`src/rtl/seq_det_ctrl_if.sv`:
```
// Control, configuration and status bundle of the programmable sequence detector.
// The master side drives stimulus and config; the slave side is the detector.
interface seq_det_ctrl_if #(
  parameter int MAXLEN = 8,
  parameter int CNT_W  = 8
);
  logic              in;
  logic              cfg_we;
  logic [MAXLEN-1:0] cfg_pattern;
  logic [3:0]        cfg_len;
  logic [CNT_W-1:0]  cfg_target;
  logic              start;
  logic              abort;
  logic              out;
  logic              busy;
  logic              done;
  logic [CNT_W-1:0]  match_cnt;

  modport master (
    output in, cfg_we, cfg_pattern, cfg_len, cfg_target, start, abort,
    input  out, busy, done, match_cnt
  );

  modport slave (
    input  in, cfg_we, cfg_pattern, cfg_len, cfg_target, start, abort,
    output out, busy, done, match_cnt
  );
endinterface

```
`src/rtl/seq_det_ctrl.sv`:
```
// Programmable overlapping Mealy sequence detector with an IDLE/ARMED/DONE
// controller, a saturating match counter and stop-on-target.
module seq_det_ctrl #(
  parameter int MAXLEN = 8,
  parameter int CNT_W  = 8
) (
  input  logic          clk,
  input  logic          rst,
  seq_det_ctrl_if.slave bus
);

  typedef enum logic [1:0] {IDLE, ARMED, DONE} state_t;

  localparam logic [3:0]        LEN_MAX     = 4'(MAXLEN);
  localparam logic [MAXLEN-1:0] PATTERN_RST = MAXLEN'(8'h0D);

  state_t            state_q, state_d;
  logic [MAXLEN-1:0] pattern_q;
  logic [3:0]        len_q;
  logic [CNT_W-1:0]  target_q;
  logic [MAXLEN-2:0] hist_q;
  logic [3:0]        fill_q;
  logic [CNT_W-1:0]  cnt_q;

  logic [MAXLEN-1:0] window;
  logic [MAXLEN-1:0] mask;
  logic [3:0]        len_in;
  logic              armed;
  logic              match;
  logic              hit;
  logic              reach;
  logic              cfg_ok;

  // Length is normalised once at write time so the detector only sees 1..MAXLEN.
  always_comb begin
    if (bus.cfg_len == 4'd0)         len_in = 4'd1;
    else if (bus.cfg_len > LEN_MAX)  len_in = LEN_MAX;
    else                             len_in = bus.cfg_len;
  end

  // The incoming bit is the newest pattern bit, so matching looks at hist plus in.
  assign window = {hist_q, bus.in};

  always_comb begin
    mask = '0;
    for (int i = 0; i < MAXLEN; i++) mask[i] = (4'(i) < len_q);
  end

  assign armed  = (state_q == ARMED);
  assign match  = (fill_q >= len_q - 4'd1) && (((window ^ pattern_q) & mask) == '0);
  assign hit    = match && armed && !bus.abort;
  assign reach  = (target_q != '0) &&
                  (({1'b0, cnt_q} + (CNT_W+1)'(1)) == {1'b0, target_q});
  assign cfg_ok = bus.cfg_we && !armed;

  // NOTE: state_d gets its default before the case so no path leaves it unassigned (no latch).
  always_comb begin
    state_d = state_q;
    unique case (state_q)
      IDLE, DONE: if (bus.start) state_d = ARMED;
      ARMED: begin
        if (bus.abort)         state_d = IDLE;
        else if (hit && reach) state_d = DONE;
      end
      default:                 state_d = IDLE;
    endcase
  end

  // NOTE: reset is synchronous here, so rst appears only inside the clocked branch.
  always_ff @(posedge clk) begin
    if (rst) state_q <= IDLE;
    else     state_q <= state_d;
  end

  always_ff @(posedge clk) begin
    if (rst) begin
      pattern_q <= PATTERN_RST;
      len_q     <= 4'd4;
      target_q  <= '0;
      hist_q    <= '0;
      fill_q    <= '0;
      cnt_q     <= '0;
    end else begin
      if (cfg_ok) begin
        pattern_q <= bus.cfg_pattern;
        len_q     <= len_in;
        target_q  <= bus.cfg_target;
      end
      if (!armed && bus.start) begin
        hist_q <= '0;
        fill_q <= '0;
        cnt_q  <= '0;
      end else if (armed) begin
        hist_q <= window[MAXLEN-2:0];
        if (fill_q < len_q) fill_q <= fill_q + 4'd1;
        if (hit && !(&cnt_q)) cnt_q <= cnt_q + CNT_W'(1);
      end
    end
  end

  assign bus.out       = hit;
  assign bus.busy      = armed;
  assign bus.done      = (state_q == DONE);
  assign bus.match_cnt = cnt_q;

endmodule
```
`src/flat_wrapper.sv`:
```
// flat-port wrapper written by rule: the top's interface ports become plain ports
module seq_det_ctrl_flat 
#(
  parameter int MAXLEN = 8,
  parameter int CNT_W  = 8
)
  (clk, rst, bus_in, bus_cfg_we, bus_cfg_pattern, bus_cfg_len, bus_cfg_target, bus_start, bus_abort, bus_out, bus_busy, bus_done, bus_match_cnt);
  seq_det_ctrl_if #(.MAXLEN(MAXLEN), .CNT_W(CNT_W)) bus_i ();
  input  logic clk;
  input  logic rst;
  input wire logic [$bits(bus_i.in)-1:0] bus_in;
  input wire logic [$bits(bus_i.cfg_we)-1:0] bus_cfg_we;
  input wire logic [$bits(bus_i.cfg_pattern)-1:0] bus_cfg_pattern;
  input wire logic [$bits(bus_i.cfg_len)-1:0] bus_cfg_len;
  input wire logic [$bits(bus_i.cfg_target)-1:0] bus_cfg_target;
  input wire logic [$bits(bus_i.start)-1:0] bus_start;
  input wire logic [$bits(bus_i.abort)-1:0] bus_abort;
  output wire logic [$bits(bus_i.out)-1:0] bus_out;
  output wire logic [$bits(bus_i.busy)-1:0] bus_busy;
  output wire logic [$bits(bus_i.done)-1:0] bus_done;
  output wire logic [$bits(bus_i.match_cnt)-1:0] bus_match_cnt;
  assign bus_i.in = bus_in;
  assign bus_i.cfg_we = bus_cfg_we;
  assign bus_i.cfg_pattern = bus_cfg_pattern;
  assign bus_i.cfg_len = bus_cfg_len;
  assign bus_i.cfg_target = bus_cfg_target;
  assign bus_i.start = bus_start;
  assign bus_i.abort = bus_abort;
  assign bus_out = bus_i.out;
  assign bus_busy = bus_i.busy;
  assign bus_done = bus_i.done;
  assign bus_match_cnt = bus_i.match_cnt;
  seq_det_ctrl #(.MAXLEN(MAXLEN), .CNT_W(CNT_W)) u_core (.clk(clk), .rst(rst), .bus(bus_i));
endmodule
```
`config.mk`:
```
export PLATFORM = asap7
export DESIGN_NAME = seq_det_ctrl_flat
export DESIGN_NICKNAME = d
export VERILOG_FILES = /design/src/rtl/seq_det_ctrl_if.sv /design/src/rtl/seq_det_ctrl.sv /design/src/flat_wrapper.sv
export SDC_FILE = /design/constraint.sdc
export NUM_CORES = 1
export LEC_CHECK = 0
export BUFFER_PORTS_ARGS = -buffer_cell BUFx2_ASAP7_75t_R
export CORE_MARGIN = 1
export CORE_UTILIZATION = 41
export CORNER = TC
export DETAILED_ROUTE_END_ITERATION = 8
export GPL_ROUTABILITY_DRIVEN = 0
export MAX_ROUTING_LAYER = M5
export PLACE_DENSITY = 0.68
export SLEW_MARGIN = 20
export SYNTH_ARGS = -nofsm -noshare
export SYNTH_HDL_FRONTEND = slang
export SYNTH_SLANG_ARGS = --single-unit
```
`constraint.sdc`:
```
# times in ps, capacitances in fF
create_clock -name clk -period 490 [get_ports clk]
set_input_delay 73.5 -clock clk [delete_from_list [all_inputs] [get_ports clk]]
set_output_delay 73.5 -clock clk [all_outputs]
set_load 3 [all_outputs]
```
`asap7_excerpts/config.mk`:
```
# From asap7/config.mk (excerpt)
# The design's config.mk overrides what is set with ?=.
export DONT_USE_CELLS          = *x1p*_ASAP7* *xp*_ASAP7*
export DONT_USE_CELLS          += SDF* ICG*
export MIN_ROUTING_LAYER       ?= M2
export MIN_CLK_ROUTING_LAYER   ?= M4
export MAX_ROUTING_LAYER       ?= M7
```
`asap7_excerpts/tech.lef`:
```
# From asap7/lef/asap7_tech_1x_201209.lef (excerpt)
LAYER M2
  TYPE ROUTING ;
  DIRECTION HORIZONTAL ;
  WIDTH 0.018 ;
  PITCH 0.045 0.036 ;
END M2
LAYER M3
  TYPE ROUTING ;
  DIRECTION VERTICAL ;
  PITCH 0.036 ;
  WIDTH 0.018 ;
END M3
LAYER M4
  TYPE ROUTING ;
  DIRECTION HORIZONTAL ;
  PITCH 0.048 ;
  WIDTH 0.024 ;
END M4
LAYER M5
  TYPE ROUTING ;
  DIRECTION VERTICAL ;
  PITCH 0.048 ;
  WIDTH 0.024 ;
END M5
LAYER M6
  TYPE ROUTING ;
  DIRECTION HORIZONTAL ;
  PITCH 0.064 ;
  WIDTH 0.032 ;
END M6
LAYER M7
  TYPE ROUTING ;
  DIRECTION VERTICAL ;
  PITCH 0.064 ;
  WIDTH 0.032 ;
  TYPE ROUTING ;
  DIRECTION VERTICAL ;
END M7
# From asap7/lef/asap7sc7p5t_28_R_1x_220121a.lef (excerpt)
SITE asap7sc7p5t
  CLASS CORE ;
  SIZE 0.054 BY 0.270 ;
END asap7sc7p5t
```
`asap7_excerpts/setRC.tcl`:
```
# From asap7/setRC.tcl (excerpt)
# Resistance in kohm and capacitance in fF, per um of wire. Final timing uses extracted values instead.
set_layer_rc -layer M2 -resistance 4.62311E-02 -capacitance 1.84542E-01
set_layer_rc -layer M3 -resistance 3.63251E-02 -capacitance 1.53955E-01
set_layer_rc -layer M4 -resistance 2.03083E-02 -capacitance 1.89434E-01
set_layer_rc -layer M5 -resistance 1.93005E-02 -capacitance 1.71593E-01
set_layer_rc -layer M6 -resistance 1.18619E-02 -capacitance 1.76146E-01
set_layer_rc -layer M7 -resistance 1.25311E-02 -capacitance 1.47030E-01
set_wire_rc -signal -resistance 3.23151E-02 -capacitance 1.73323E-01
set_wire_rc -clock -resistance 5.13971E-02 -capacitance 1.44549E-01
```
`asap7_excerpts/cells.lib`:
```
/* Parts of the Liberty data used for synthesis and timing (excerpt, values as in the source).
   Cells: for some kinds of gate, the type with the most instances after synthesis of run 1. Some
   cells of the worst setup path after synthesis of run 1 are included. Some of that path's arcs
   have their delay table, with only the index points near the path's slews and loads. Of an arc's
   conditions, only those that set its delay on the path are kept. All files have the units and
   conditions of the first. Everything else is left out. */
/* asap7/lib/NLDM/asap7sc7p5t_AO_RVT_TT_nldm_211120.lib.gz */
library (asap7sc7p5t_AO_RVT_TT_nldm_211120) {
  delay_model : table_lookup;
  capacitive_load_unit (1,ff);
  leakage_power_unit : "1pW";
  time_unit : "1ps";
  voltage_unit : "1V";
  nom_temperature : 25;
  nom_voltage : 0.7;
  operating_conditions (PVT_0P7V_25C) {
    process : 1;
    temperature : 25;
    voltage : 0.7;
  }
  lu_table_template (delay_template_7x7_x1) {
    variable_1 : input_net_transition;
    variable_2 : total_output_net_capacitance;
  }
  cell (AOI21x1_ASAP7_75t_R) {
    area : 0.11664;
    pin (Y) {
      direction : output;
      function : "(!A1 * !B) + (!A2 * !B)";
      max_capacitance : 23.04;
      timing () {
        related_pin : "A2";
        timing_sense : negative_unate;
        timing_type : combinational;
        cell_fall (delay_template_7x7_x1) {
          index_1 ("10, 20");
          index_2 ("0.36, 0.72");
          values ( \
            "7.90629, 9.02455", \
            "9.68339, 10.9649" \
          );
        }
      }
    }
    pin (A1) {
      direction : input;
      capacitance : 1.11252;
    }
    pin (A2) {
      direction : input;
      capacitance : 0.963289;
    }
    pin (B) {
      direction : input;
      capacitance : 1.13437;
    }
  }
}
/* asap7/lib/NLDM/asap7sc7p5t_INVBUF_RVT_TT_nldm_220122.lib.gz */
library (asap7sc7p5t_INVBUF_RVT_TT_nldm_211120) {
  lu_table_template (delay_template_7x7_x1) {
    variable_1 : input_net_transition;
    variable_2 : total_output_net_capacitance;
  }
  cell (BUFx6f_ASAP7_75t_R) {
    area : 0.1458;
    pin (Y) {
      direction : output;
      function : "A";
      max_capacitance : 184.32;
      timing () {
        related_pin : "A";
        timing_sense : positive_unate;
        timing_type : combinational;
        cell_fall (delay_template_7x7_x1) {
          index_1 ("5, 10, 20, 40, 80");
          index_2 ("2.88, 5.76");
          values ( \
            "15.8558, 18.1043", \
            "17.6858, 19.9362", \
            "21.2604, 23.4789", \
            "27.2737, 29.6023", \
            "35.5785, 38.1133" \
          );
        }
      }
    }
    pin (A) {
      direction : input;
      capacitance : 1.20287;
    }
  }
  cell (INVx1_ASAP7_75t_R) {
    area : 0.04374;
    leakage_power () {
      value : 51.1588;
    }
    pin (Y) {
      direction : output;
      function : "!A";
      max_capacitance : 46.08;
    }
    pin (A) {
      direction : input;
      capacitance : 0.619928;
    }
  }
}
/* asap7/lib/NLDM/asap7sc7p5t_OA_RVT_TT_nldm_211120.lib.gz */
library (asap7sc7p5t_OA_RVT_TT_nldm_211120) {
  lu_table_template (delay_template_7x7_x1) {
    variable_1 : input_net_transition;
    variable_2 : total_output_net_capacitance;
  }
  cell (OA211x2_ASAP7_75t_R) {
    area : 0.11664;
    leakage_power () {
      value : 158.446;
    }
    pin (Y) {
      direction : output;
      function : "(A1 * B * C) + (A2 * B * C)";
      max_capacitance : 92.16;
    }
    pin (A1) {
      direction : input;
      capacitance : 0.488092;
    }
    pin (A2) {
      direction : input;
      capacitance : 0.516908;
    }
    pin (B) {
      direction : input;
      capacitance : 0.393812;
    }
    pin (C) {
      direction : input;
      capacitance : 0.404454;
    }
  }
  cell (OA21x2_ASAP7_75t_R) {
    area : 0.10206;
    pin (Y) {
      direction : output;
      function : "(A1 * B) + (A2 * B)";
      max_capacitance : 92.16;
      timing () {
        related_pin : "A2";
        timing_sense : positive_unate;
        timing_type : combinational;
        cell_fall (delay_template_7x7_x1) {
          index_1 ("5, 10, 20, 40");
          index_2 ("1.44, 2.88, 5.76");
          values ( \
            "23.7496, 27.2029, 32.9431", \
            "25.1128, 28.5773, 34.3032", \
            "28.2634, 31.7266, 37.4671", \
            "34.282, 37.7652, 43.53" \
          );
        }
      }
    }
    pin (A1) {
      direction : input;
      capacitance : 0.554684;
    }
    pin (A2) {
      direction : input;
      capacitance : 0.584891;
    }
    pin (B) {
      direction : input;
      capacitance : 0.572654;
    }
  }
}
/* asap7/lib/NLDM/asap7sc7p5t_SEQ_RVT_TT_nldm_220123.lib */
library (asap7sc7p5t_SEQ_RVT_TT_nldm_220123) {
  lu_table_template (delay_template_7x7) {
    variable_1 : input_net_transition;
    variable_2 : total_output_net_capacitance;
  }
  cell (DFFHQNx1_ASAP7_75t_R) {
    area : 0.2916;
    leakage_power () {
      value : 229.737;
    }
    pin (QN) {
      direction : output;
      function : "IQN";
      max_capacitance : 46.08;
      timing () {
        related_pin : "CLK";
        timing_sense : non_unate;
        timing_type : rising_edge;
        cell_fall (delay_template_7x7) {
          index_1 ("5, 10");
          index_2 ("0.72, 1.44, 2.88");
          values ( \
            "45.3965, 50.6291, 58.9449", \
            "47.1353, 52.3665, 60.6831" \
          );
        }
      }
    }
    pin (CLK) {
      direction : input;
      capacitance : 0.474736;
    }
    pin (D) {
      direction : input;
      capacitance : 0.558822;
    }
    ff (IQN,IQNN) {
      clocked_on : "CLK";
      next_state : "!D";
    }
  }
}
/* asap7/lib/NLDM/asap7sc7p5t_SIMPLE_RVT_TT_nldm_211120.lib.gz */
library (asap7sc7p5t_SIMPLE_RVT_TT_nldm_211120) {
  lu_table_template (delay_template_7x7_x1) {
    variable_1 : input_net_transition;
    variable_2 : total_output_net_capacitance;
  }
  cell (OR2x2_ASAP7_75t_R) {
    area : 0.08748;
    pin (Y) {
      direction : output;
      function : "(A) + (B)";
      max_capacitance : 92.16;
      timing () {
        related_pin : "B";
        timing_sense : positive_unate;
        timing_type : combinational;
        cell_fall (delay_template_7x7_x1) {
          index_1 ("20, 40");
          index_2 ("1.44, 2.88");
          values ( \
            "27.3217, 30.7461", \
            "33.2661, 36.7419" \
          );
        }
      }
    }
    pin (A) {
      direction : input;
      capacitance : 0.506717;
    }
    pin (B) {
      direction : input;
      capacitance : 0.520764;
    }
  }
  cell (XNOR2x2_ASAP7_75t_R) {
    area : 0.16038;
    pin (Y) {
      direction : output;
      function : "(A * B) + (!A * !B)";
      max_capacitance : 92.16;
      timing () {
        related_pin : "B";
        timing_sense : negative_unate;
        timing_type : combinational;
        when : "!A";
        cell_rise (delay_template_7x7_x1) {
          index_1 ("10, 20");
          index_2 ("1.44, 2.88");
          values ( \
            "29.7374, 33.0178", \
            "32.7222, 36.0274" \
          );
        }
      }
    }
    pin (A) {
      direction : input;
      capacitance : 0.972655;
    }
    pin (B) {
      direction : input;
      capacitance : 0.940348;
    }
  }
}
```
# The excerpt's cells in the synthesized netlist of run 1
synth_cell_usage:
  columns: ["cell_type", "n", "total_area_um2"]
  rows:
  - ["DFFHQNx1", 41, 11.956]
  - ["INVx1", 31, 1.356]
  - ["OA211x2", 28, 3.266]
  - ["XNOR2x2", 15, 2.406]
  - ["OA21x2", 7, 0.714]
  - ["OR2x2", 7, 0.612]
  - ["AOI21x1", 4, 0.467]
  - ["BUFx6f", 2, 0.292]
  - ["other types (24)", 121, 11.795]
  - ["total", 256, 32.863]

# Cell delays on the worst setup path before layout of run 1
# OpenSTA, ideal clock, no wires.
synth_launch:
  path_kind: "flip-flop to flip-flop"
  launch_clock_arrival_ps: 0.0
synth_arcs:
  columns: ["cell_type", "arc", "edges", "input_slew_ps", "load_cap_fF", "arc_delay_ps"]
  rows:
  - ["DFFHQNx1", "CLK->QN", "rise->fall", 0.0, 1.20, 47.2]
  - ["BUFx6f", "A->Y", "fall->fall", 22.9, 5.76, 24.4]
  - ["OR5x2", "B->Y", "fall->fall", 11.5, 3.63, 59.3]
  - ["OR2x2", "B->Y", "fall->fall", 28.4, 1.20, 29.3]
  - ["BUFx6f", "A->Y", "fall->fall", 11.1, 5.03, 19.8]
  - ["XNOR2x2", "B->Y", "fall->rise", 10.4, 0.96, 28.8]
  - ["AOI21x1", "A2->Y", "rise->fall", 11.0, 0.58, 8.8]
  - ["OA21x2", "A2->Y", "fall->fall", 13.7, 0.47, 23.9]
  - ["OR5x1", "B->Y", "fall->fall", 8.1, 1.54, 46.0]
  - ["AO32x1", "B1->Y", "fall->fall", 22.3, 0.56, 32.4]
synth_path_end:
  t_arrival_ps: 319.7
  required_time_ps: 483.7
  setup_slack_ps: 163.9

==> results of run 1 <==
## critical path: cells and delay by family (launching register included)
family	cells	cell delay [ps]
AO/OA/AOI/OAI	1	33
buffers and inverters	4	95
flip-flops	1	84
AND/OR/NAND/NOR	3	90
## layout make-up
cell class / instances / area [µm²]
Tap cell: 64 / 1.866
Clock buffer: 6 / 0.5686
Fill cell: 426 / 40.17
Multi-Input combinational cell: 167 / 18.14
Timing Repair Buffer: 37 / 2.712
Inverter: 32 / 1.429
Sequential cell: 41 / 11.96
Clock inverter: 2 / 0.1458
## kinds of logic (layout without fill, tap and decap cells)
kind of cell           Yosys count  count (layout)  share of synthesized area, %
buffers and inverters           48              77                         8.429
flip-flops                      41              41                         36.38
AO/OA/AOI/OAI                   78              78                         25.95
AND/OR/NAND/NOR                 70              70                         19.96
XOR/XNOR                        19              19                         9.272
## worst max-delay path by stage
stage                                  from  depth (start not counted)                end  slack [ps]
detailed placement        u_core.state_q[0]                          8  u_core.state_q[0]          97
global route              u_core.state_q[0]                          8            bus_out          38
CTS                       u_core.state_q[0]                          8            bus_out          56
finish                    u_core.state_q[0]                          8            bus_out          56
floorplan           u_core.bus.match_cnt[1]                          9  u_core.state_q[0]         164
global placement          u_core.state_q[0]                          8  u_core.state_q[0]         104
## power groups by stage
stage / clock network (µW) / logic, µW / registers, µW
3_3_place_gp: 0 / 39.3 / 115
5_1_grt: 57.9 / 41.5 / 111
4_1_cts: 55.1 / 39.7 / 110
6_report: 54.8 / 39.6 / 110
3_5_place_dp: 0 / 39.6 / 115
2_1_floorplan: 0 / 34.4 / 113
## sequential cells by signal, summed over array words and instances (netlist names)
name	flops
u_core.bus.match_cnt	8
u_core.pattern_q	8
u_core.target_q	8
u_core.hist_q	7
u_core.fill_q	4
u_core.len_q	4
u_core.state_q	2
## synthesized netlist by cell type
cell,count
DFFHQNx1,41
INVx1,31
OA211x2,28
AO21x1,23
NAND2x1,18
OR3x1,17
XNOR2x2,15
BUFx2,12
OA21x2,7
OAI21x1,7
OR2x2,7
AND3x1,6
AND2x2,5
AND4x1,4
AOI21x1,4
XOR2x2,4
AO221x1,3
NOR2x1,3
OR4x1,3
AO22x1,2
AO32x1,2
BUFx3,2
BUFx6f,2
NAND3x1,2
AND5x1,1
INVx3,1
NAND2x2,1
OA222x2,1
OA22x2,1
OR4x2,1
OR5x1,1
OR5x2,1
## per-stage QoR
| stage | worst slack, ps | area (µm²) |
|---|---|---|
| floorplan | 163.9 | 32.86 |
| global placement | 104.0 | 36.10 |
| detailed placement | 96.77 | 36.10 |
| CTS | 56.41 | 36.81 |
| global route | 38.41 | 36.81 |
| finish | 56.33 | 36.81 |
## layer usage
metal	track usage [%]	vias up	part of all wire, %
M6	-	0	0
M7	-	-	0
M4	1.695	24	5.6
M2	14.68	1245	44
M5	2.070	0	2.9
M3	11.65	106	47
M1	-	947	-
==> results_dict.tcl, run 1 <==
set metrics [dict create \
    startpoint_type "register" \
    skew_ps 4.666 \
    required_ps 417 \
    vias_per_cell 6.653 \
    drt_first_pass_iters 4 \
    syn_area_per_cell_um2 0.1284 \
    synth.area.top_cells "DFFHQNx1 36%, OA211x2 9.9%, XNOR2x2 7.3%" \
    hold_depth 2 \
    route.m4.wl_um 33 \
    p_per_area_nw_per_um2 5559 \
    core_area_um2 76.98 \
    p_switching_uw 56.78 \
    setup_violations 0 \
    status "completed" \
    dp.cells 341 \
    p_clk_share_pct 26.8 \
    ir_drop_uv 1389 \
    slowest_delay_ps 84 \
    finalCriticalPeriod_ps 433.7 \
    ff2ff_path_depth 8 \
    postCtsSetupRepairBufs 0 \
    combPwrFrac_pct 19.3 \
    clkSinkCount 41 \
    drv_cap 0 \
    cts_resized 0 \
    syn_area_um2 32.86 \
    area_growth_pct 12.02 \
    ys_seq_area_share_pct 36.38 \
    r2r-start "u_core.state_q[0]" \
    clock.fmax_mhz 2306 \
    cts_tree "built" \
    rr_endpoint "u_core.state_q[0]" \
    grt-ovfl-total 0 \
    die_area_um2 119.9 \
    ios 37 \
    finalPower_uw 204.6 \
    hold_violations 0 \
    grt_pass1_wl_um 974 \
    cts_hold_buf 0 \
    synth_top_area_cell "DFFHQNx1" \
    die_w_um 10.95 \
    p_int_uw 147.8 \
    grt_max_degree 19 \
    drt-m2-wl_um 258 \
    relSlewSlack_pct 52.64 \
    holdCritStartpoint "bus_start" \
    cpMaxStageDelayCell "DFFHQNx1" \
    dp_hpwl_um 448.8 \
    remaining_drc_errors 0 \
    min_path_type "in2reg" \
    cts_root_buffer "BUFx2" \
    whs_ps 43.08 \
    placementRows 32 \
    drv_slew 0 \
    syn_inst 256 \
    synth_top_area_share_pct 36.38 \
    power_leakage_uw 0.03148 \
    stdcell_count 349 \
    synth_warnings 1 \
    synthDistinctLibCells 32 \
    clkTransAtPathRegs_ps 40 \
    htreeDepth 2 \
    die_h_um 10.95 \
    path_class "reg2out" \
    rsz0062_at_grt "false" \
    mostFrequentLayoutCells "41 x BUFx2, 41 x DFFHQNx1, 31 x INVx1, 28 x OA211x2, 23 x AO21x1" \
    fin_nets 310 \
    finalSetupTns_ps 0 \
    start_util_pct 42.69 \
    finalCritPeriodShare_pct 88.50 \
    cts.path.max_buffers 2 \
    holdPathEnd "u_core.state_q[0]" \
    grt_pass1_vias 2127 \
    r2r_setup_slack_ps 92 \
    route.vias.total 2322 \
    port_buffers 36 \
    n_antenna_cell 0 \
    final_util_pct 47.82 \
    clock_latency_ps 55 \
    cp_max_fo 14 \
    first_iter_violations 62 \
    worstSetupEndpointType "output pin" \
    path_cells "INVx1 > NAND2x2 > INVx3 > AND5x1 > NAND3x1 > AO21x1 > INVx1 > BUFx2" \
    worst_pin_slew_ps 151.6 \
    drt-total-wl_um 588 \
    seqPwrFrac_pct 53.9 \
    wl_m3_um 278 \
    cts_buffers 5 \
    drive_above_1_share_pct 41.05 \
    synth_nets 282 \
    wire_per_inst_um 1.685 \
    arrival_ps 360 \
    gr-usage-all-layers_pct 8.023 \
    switching_share_pct 27.74 \
    path_common_cell "INVx1" \
    synth-seq-cells 41 \
    ant_nets 0 \
]
Power figures use the tool's default switching activity.
==> run 2, diff against run 1 <==
- BUFFER_PORTS_ARGS: -buffer_cell BUFx2_ASAP7_75t_R -> default
- DONT_BUFFER_PORTS: default -> 1
- PLACE_DENSITY: 0.68 -> 0.64
==> run 2 against run 1 <==
Clock-buffer cell count rose by 2. Worst hold slack got worse by 29 ps. Highest routed layer unchanged. Design area fell by 6.8%. Clock skew rose by 1.4 ps. Register-to-register slack got worse by 3 ps. Sequential share of layout area rose by 2.4 points.
==> results_dict.tcl, run 2 (synthesized netlist as in run 1, its figures left out) <==
set metrics [dict create \
    status "completed" \
    rsz0062_at_grt "false" \
    die_h_um 10.95 \
    cp.buffers_inverters 3 \
    drive_above_1_share_pct 32.53 \
    combPwrFrac_pct 17.0 \
    switching_share_pct 25.81 \
    setup_violations 0 \
    grt_pass1_wl_um 919 \
    drv_slew 0 \
    core_area_um2 76.98 \
    remaining_drc_errors 0 \
    area_growth_pct 4.438 \
    finalSetupTns_ps 0 \
    drv_cap 0 \
    port_buffers 0 \
    fin_nets 274 \
    drt_first_pass_iters 4 \
    fillCellCount 399 \
    placementRows 32 \
    finalCriticalPeriod_ps 425.0 \
    ant_nets 0 \
    cts.path.max_buffers 2 \
    path_common_cell "INVx1" \
    gr-usage-all-layers_pct 7.717 \
    postCtsSetupRepairBufs 0 \
    route.vias.total 2143 \
    grt_max_degree 27 \
    n_antenna_cell 0 \
    p_clk_share_pct 29.9 \
    startpoint_type "register" \
    die_area_um2 119.9 \
    finalPower_uw 207.7 \
    clkTransAtPathRegs_ps 39 \
    seqPwrFrac_pct 53.1 \
    gr-usage-m3_pct 11.03 \
    cts_tree "built" \
    p_per_area_nw_per_um2 6051 \
    vias_per_cell 6.847 \
    first_iter_violations 65 \
    path_cells "INVx1 > NAND2x2 > INVx3 > AND5x1 > NAND3x1 > AO21x1 > INVx1" \
    relSlewSlack_pct 33.77 \
    power_leakage_uw 0.02857 \
    grt_pass1_vias 1904 \
    cts_resized 0 \
    min_path_type "in2reg" \
    htreeDepth 2 \
    grt-busiest-layer "M2" \
    clkSinkCount 41 \
    final_util_pct 44.58 \
    slowest_delay_ps 83 \
    required_ps 417 \
    skew_ps 6.051 \
    arrival_ps 352 \
    die_w_um 10.95 \
    hold_violations 0 \
    worstSetupEndpointType "output pin" \
    cpMaxStageDelayCell "DFFHQNx1" \
    worst_pin_slew_ps 211.9 \
    clock.fmax_mhz 2353 \
    dp_hpwl_um 442.8 \
    path_class "reg2out" \
    cp_top_family "simple AND/OR/NAND/NOR gates" \
    wire_per_inst_um 1.879 \
    p_switching_uw 53.60 \
    clock_latency_ps 55 \
    ios 37 \
    mostFrequentLayoutCells "41 x DFFHQNx1, 31 x INVx1, 28 x OA211x2, 23 x AO21x1, 18 x NAND2x1" \
    cp_max_fo 14 \
    layout_commonest_cell "DFFHQNx1" \
    cts_buffers 5 \
    p_int_uw 154.1 \
    drt-total-wl_um 588 \
    cts_root_buffer "BUFx2" \
    m4_usage_pct 2.094 \
    cts_hold_buf 0 \
    finalCritPeriodShare_pct 86.74 \
    grt-ovfl-total 0 \
    globalRoutem2Util_pct 13.64 \
    start_util_pct 42.69 \
    ir_drop_uv 1575 \
]
-- run 2: cell count changes in the layout (fill, tap and decap cells not counted) --
cell	change
BUFx10	+1
INVx3	-2
BUFx2	-35
-- run 2: path summary, 6_finish.rpt --
kind / slack (ps) / start / to / cells after the start
setup / recovery: 65 / u_core.state_q[0] / bus_out / 7
hold / removal: 14 / rst / u_core.pattern_q[3] / 1
setup reg to reg: 90 / u_core.state_q[0] / u_core.state_q[0] / 8
hold reg to reg: 62 / u_core.bus.match_cnt[7] / u_core.bus.match_cnt[7] / 1
-- run 2: worst reg2reg max path, stage by stage (launching register included) --
cell and delay [ps]:
DFFHQNx1 83, INVx1 32, NAND2x2 30, INVx3 31
AND5x1 48, NAND3x1 14, AO221x1 66, OR5x1 64
AO32x1 36
-- run 2: power by group through the flow --
stage               clock network (µW)  registers [µW]  logic, µW
floorplan                            0             113       34.4
global placement                     0             115       35.0
detailed placement                   0             115       35.1
CTS                               63.0             110       35.2
global route                      65.2             111       36.8
finish                            62.1             110       35.2
-- run 2: cell type report --
class                           count  area, µm²  area share [%]
Tap cell                           64      1.866           5.438
Multi-Input combinational cell    167      18.14           52.85
Timing Repair Buffer                1    0.08748          0.2549
Inverter                           32      1.429           4.163
Clock buffer                        8     0.8456           2.464
Sequential cell                    41      11.96           34.83
-- run 2: layer usage --
metal | wire [µm] | share of wire (%)
M2 | 259 | 44
M7 | 0 | 0
M5 | 29 | 4.9
M3 | 254 | 43
M6 | 0 | 0
M4 | 46 | 7.8
-- run 2: metrics by stage --
step | worst slack [ps] | hold slack (ps) | instance area (µm²) | std cells
2_1_floorplan | 163.9 | 58.29 | 32.86 | 256
3_3_place_gp | 94.96 | 60.97 | 33.48 | 305
3_5_place_dp | 92.11 | 62.17 | 33.48 | 305
4_1_cts | 63.31 | 12.69 | 34.32 | 313
5_1_grt | 48.60 | 10.81 | 34.32 | 313
6_report | 64.96 | 14.03 | 34.32 | 313
==> run 3, diff against run 2 <==
==> constraint.sdc (replaced) <==
# times in ps, capacitances in fF
create_clock -name clk -period 490 [get_ports clk]
set_input_delay 98 -clock clk [delete_from_list [all_inputs] [get_ports clk]]
set_output_delay 98 -clock clk [all_outputs]
set_load 3 [all_outputs]
==> run 3 against run 2 <==
Critical path type unchanged. Largest power group unchanged. Wire length decreased by 0.17%. Sequential share of layout area increased by 0.22 points. Critical endpoint unchanged. Utilization decreased by 0.28 points.
==> results_dict.tcl, run 3 (synthesized netlist as in run 1, its figures left out) <==
set metrics [dict create \
    placementRows 32 \
    stdcell_count 313 \
    drt-total-wl_um 587 \
    cts_resized 0 \
    required_ps 392 \
    arrival_ps 353 \
    rsz0062_at_grt "false" \
    clock_latency_ps 55 \
    worstSetupEndpointType "output pin" \
    ir_drop_uv 1391 \
    setup_violations 0 \
    grt-ovfl-total 0 \
    gr-usage-all-layers_pct 7.737 \
    cts_tree "built" \
    cts_root_buffer "BUFx2" \
    power_leakage_uw 0.02817 \
    min_path_type "in2reg" \
    ios 37 \
    status "completed" \
    startpoint_type "register" \
    grt_max_degree 27 \
    drv_slew 0 \
    route.m4.wl_um 47 \
    drt_first_pass_iters 2 \
    cp_max_fo 14 \
    n_antenna_cell 0 \
    setup_ws_ps 39.23 \
    area_growth_pct 3.772 \
    ant_nets 0 \
    drv_cap 0 \
    cts_buffers 5 \
    die_area_um2 119.9 \
    grt_pass1_vias 1968 \
    hold_violations 0 \
    dp_hpwl_um 441.4 \
    relSlewSlack_pct 32.16 \
    cts.path.max_buffers 2 \
    dp.cells 305 \
    hold_depth 1 \
    wl_m3_um 258 \
    clkTransAtPathRegs_ps 37 \
    vias_per_cell 7.010 \
    fillCellCount 419 \
    wire_per_inst_um 1.875 \
    cp_top_family "simple AND/OR/NAND/NOR gates" \
    cpMaxStageDelayCell "DFFHQNx1" \
    mostFrequentLayoutCells "41 x DFFHQNx1, 31 x INVx1, 28 x OA211x2, 23 x AO21x1, 18 x NAND2x1" \
    die_w_um 10.95 \
    path_common_cell "INVx1" \
    route.vias.total 2194 \
    finalCritPeriodShare_pct 91.99 \
    path_depth 7 \
    p_per_area_nw_per_um2 5722 \
    skew_ps 5.165 \
    postCtsSetupRepairBufs 0 \
    drive_above_1_share_pct 32.53 \
    fin_nets 274 \
    remaining_drc_errors 0 \
    slowest_delay_ps 83 \
    port_buffers 0 \
    htreeDepth 2 \
    path_cells "INVx1 > NAND2x2 > INVx3 > AND5x1 > NAND3x1 > AO21x1 > INVx1" \
    start_util_pct 42.69 \
    whs_ps 39.10 \
    drt-m2-wl_um 246 \
    first_iter_violations 95 \
    worst_pin_slew_ps 217.1 \
    finalSetupTns_ps 0 \
    clkSinkCount 41 \
    clock.fmax_mhz 2218 \
    layout_commonest_cell "DFFHQNx1" \
    finalCriticalPeriod_ps 450.8 \
    cts_hold_buf 0 \
    ff2ff_path_depth 8 \
    cp.buffers_inverters 3 \
    core_area_um2 76.98 \
    place_ws_ps 91.16 \
    path_class "reg2out" \
    die_h_um 10.95 \
    grt_pass1_wl_um 925 \
]
==> run 3: area by class of cell <==
type / count / area [µm²] / share of cell area, %
clock buffers: 7 / 0.5540 / 1.625
clock inverters: 1 / 0.07290 / 0.2138
inverters: 32 / 1.429 / 4.190
multi-input cells: 167 / 18.14 / 53.19
flip-flops and latches: 41 / 11.96 / 35.06
well taps: 64 / 1.866 / 5.472
repair buffers: 1 / 0.08748 / 0.2565
==> run 3: final timing paths <==
kind                      startpoint                      end  slack [ps]
min reg2reg  u_core.bus.match_cnt[7]  u_core.bus.match_cnt[7]          62
max                u_core.state_q[0]                  bus_out          39
min                              rst      u_core.pattern_q[3]          39
max reg2reg        u_core.state_q[0]        u_core.state_q[0]          86
==> run 3: power breakdown <==
group / internal, µW / leakage (µW) / switching [µW] / total, µW
logic: 19.8 / 0.0184 / 15.3 / 35.1
clock network: 16.9 / 0.000622 / 32.7 / 49.7
registers: 105 / 0.00913 / 5.52 / 110
==> run 3: worst reg2reg max path: cells and delay by family (launching register included) <==
| family | cells | stage delay, ps |
|---|---|---|
| compound gates | 2 | 102 |
| simple gates | 4 | 160 |
| buf+inv | 2 | 63 |
| flops | 1 | 83 |
==> run 3: metal layers <==
layer / GRT usage (%) / part of all wire [%] / vias up
M7: - / 0 / -
M6: - / 0 / 0
M5: 2.830 / 6.0 / 0
M4: 2.094 / 8.0 / 27
M3: 10.78 / 44 / 105
M2: 13.55 / 42 / 1187
M1: - / - / 875
==> run 3: metrics by stage <==
stage	utilization (%)	cell area (µm²)	total power (µW)
floorplan	-	32.86	147.8
global placement	43.48	33.48	149.7
detailed placement	43.48	33.48	149.9
CTS	44.30	34.10	196.0
global route	44.30	34.10	200.6
finish	44.30	34.10	195.1
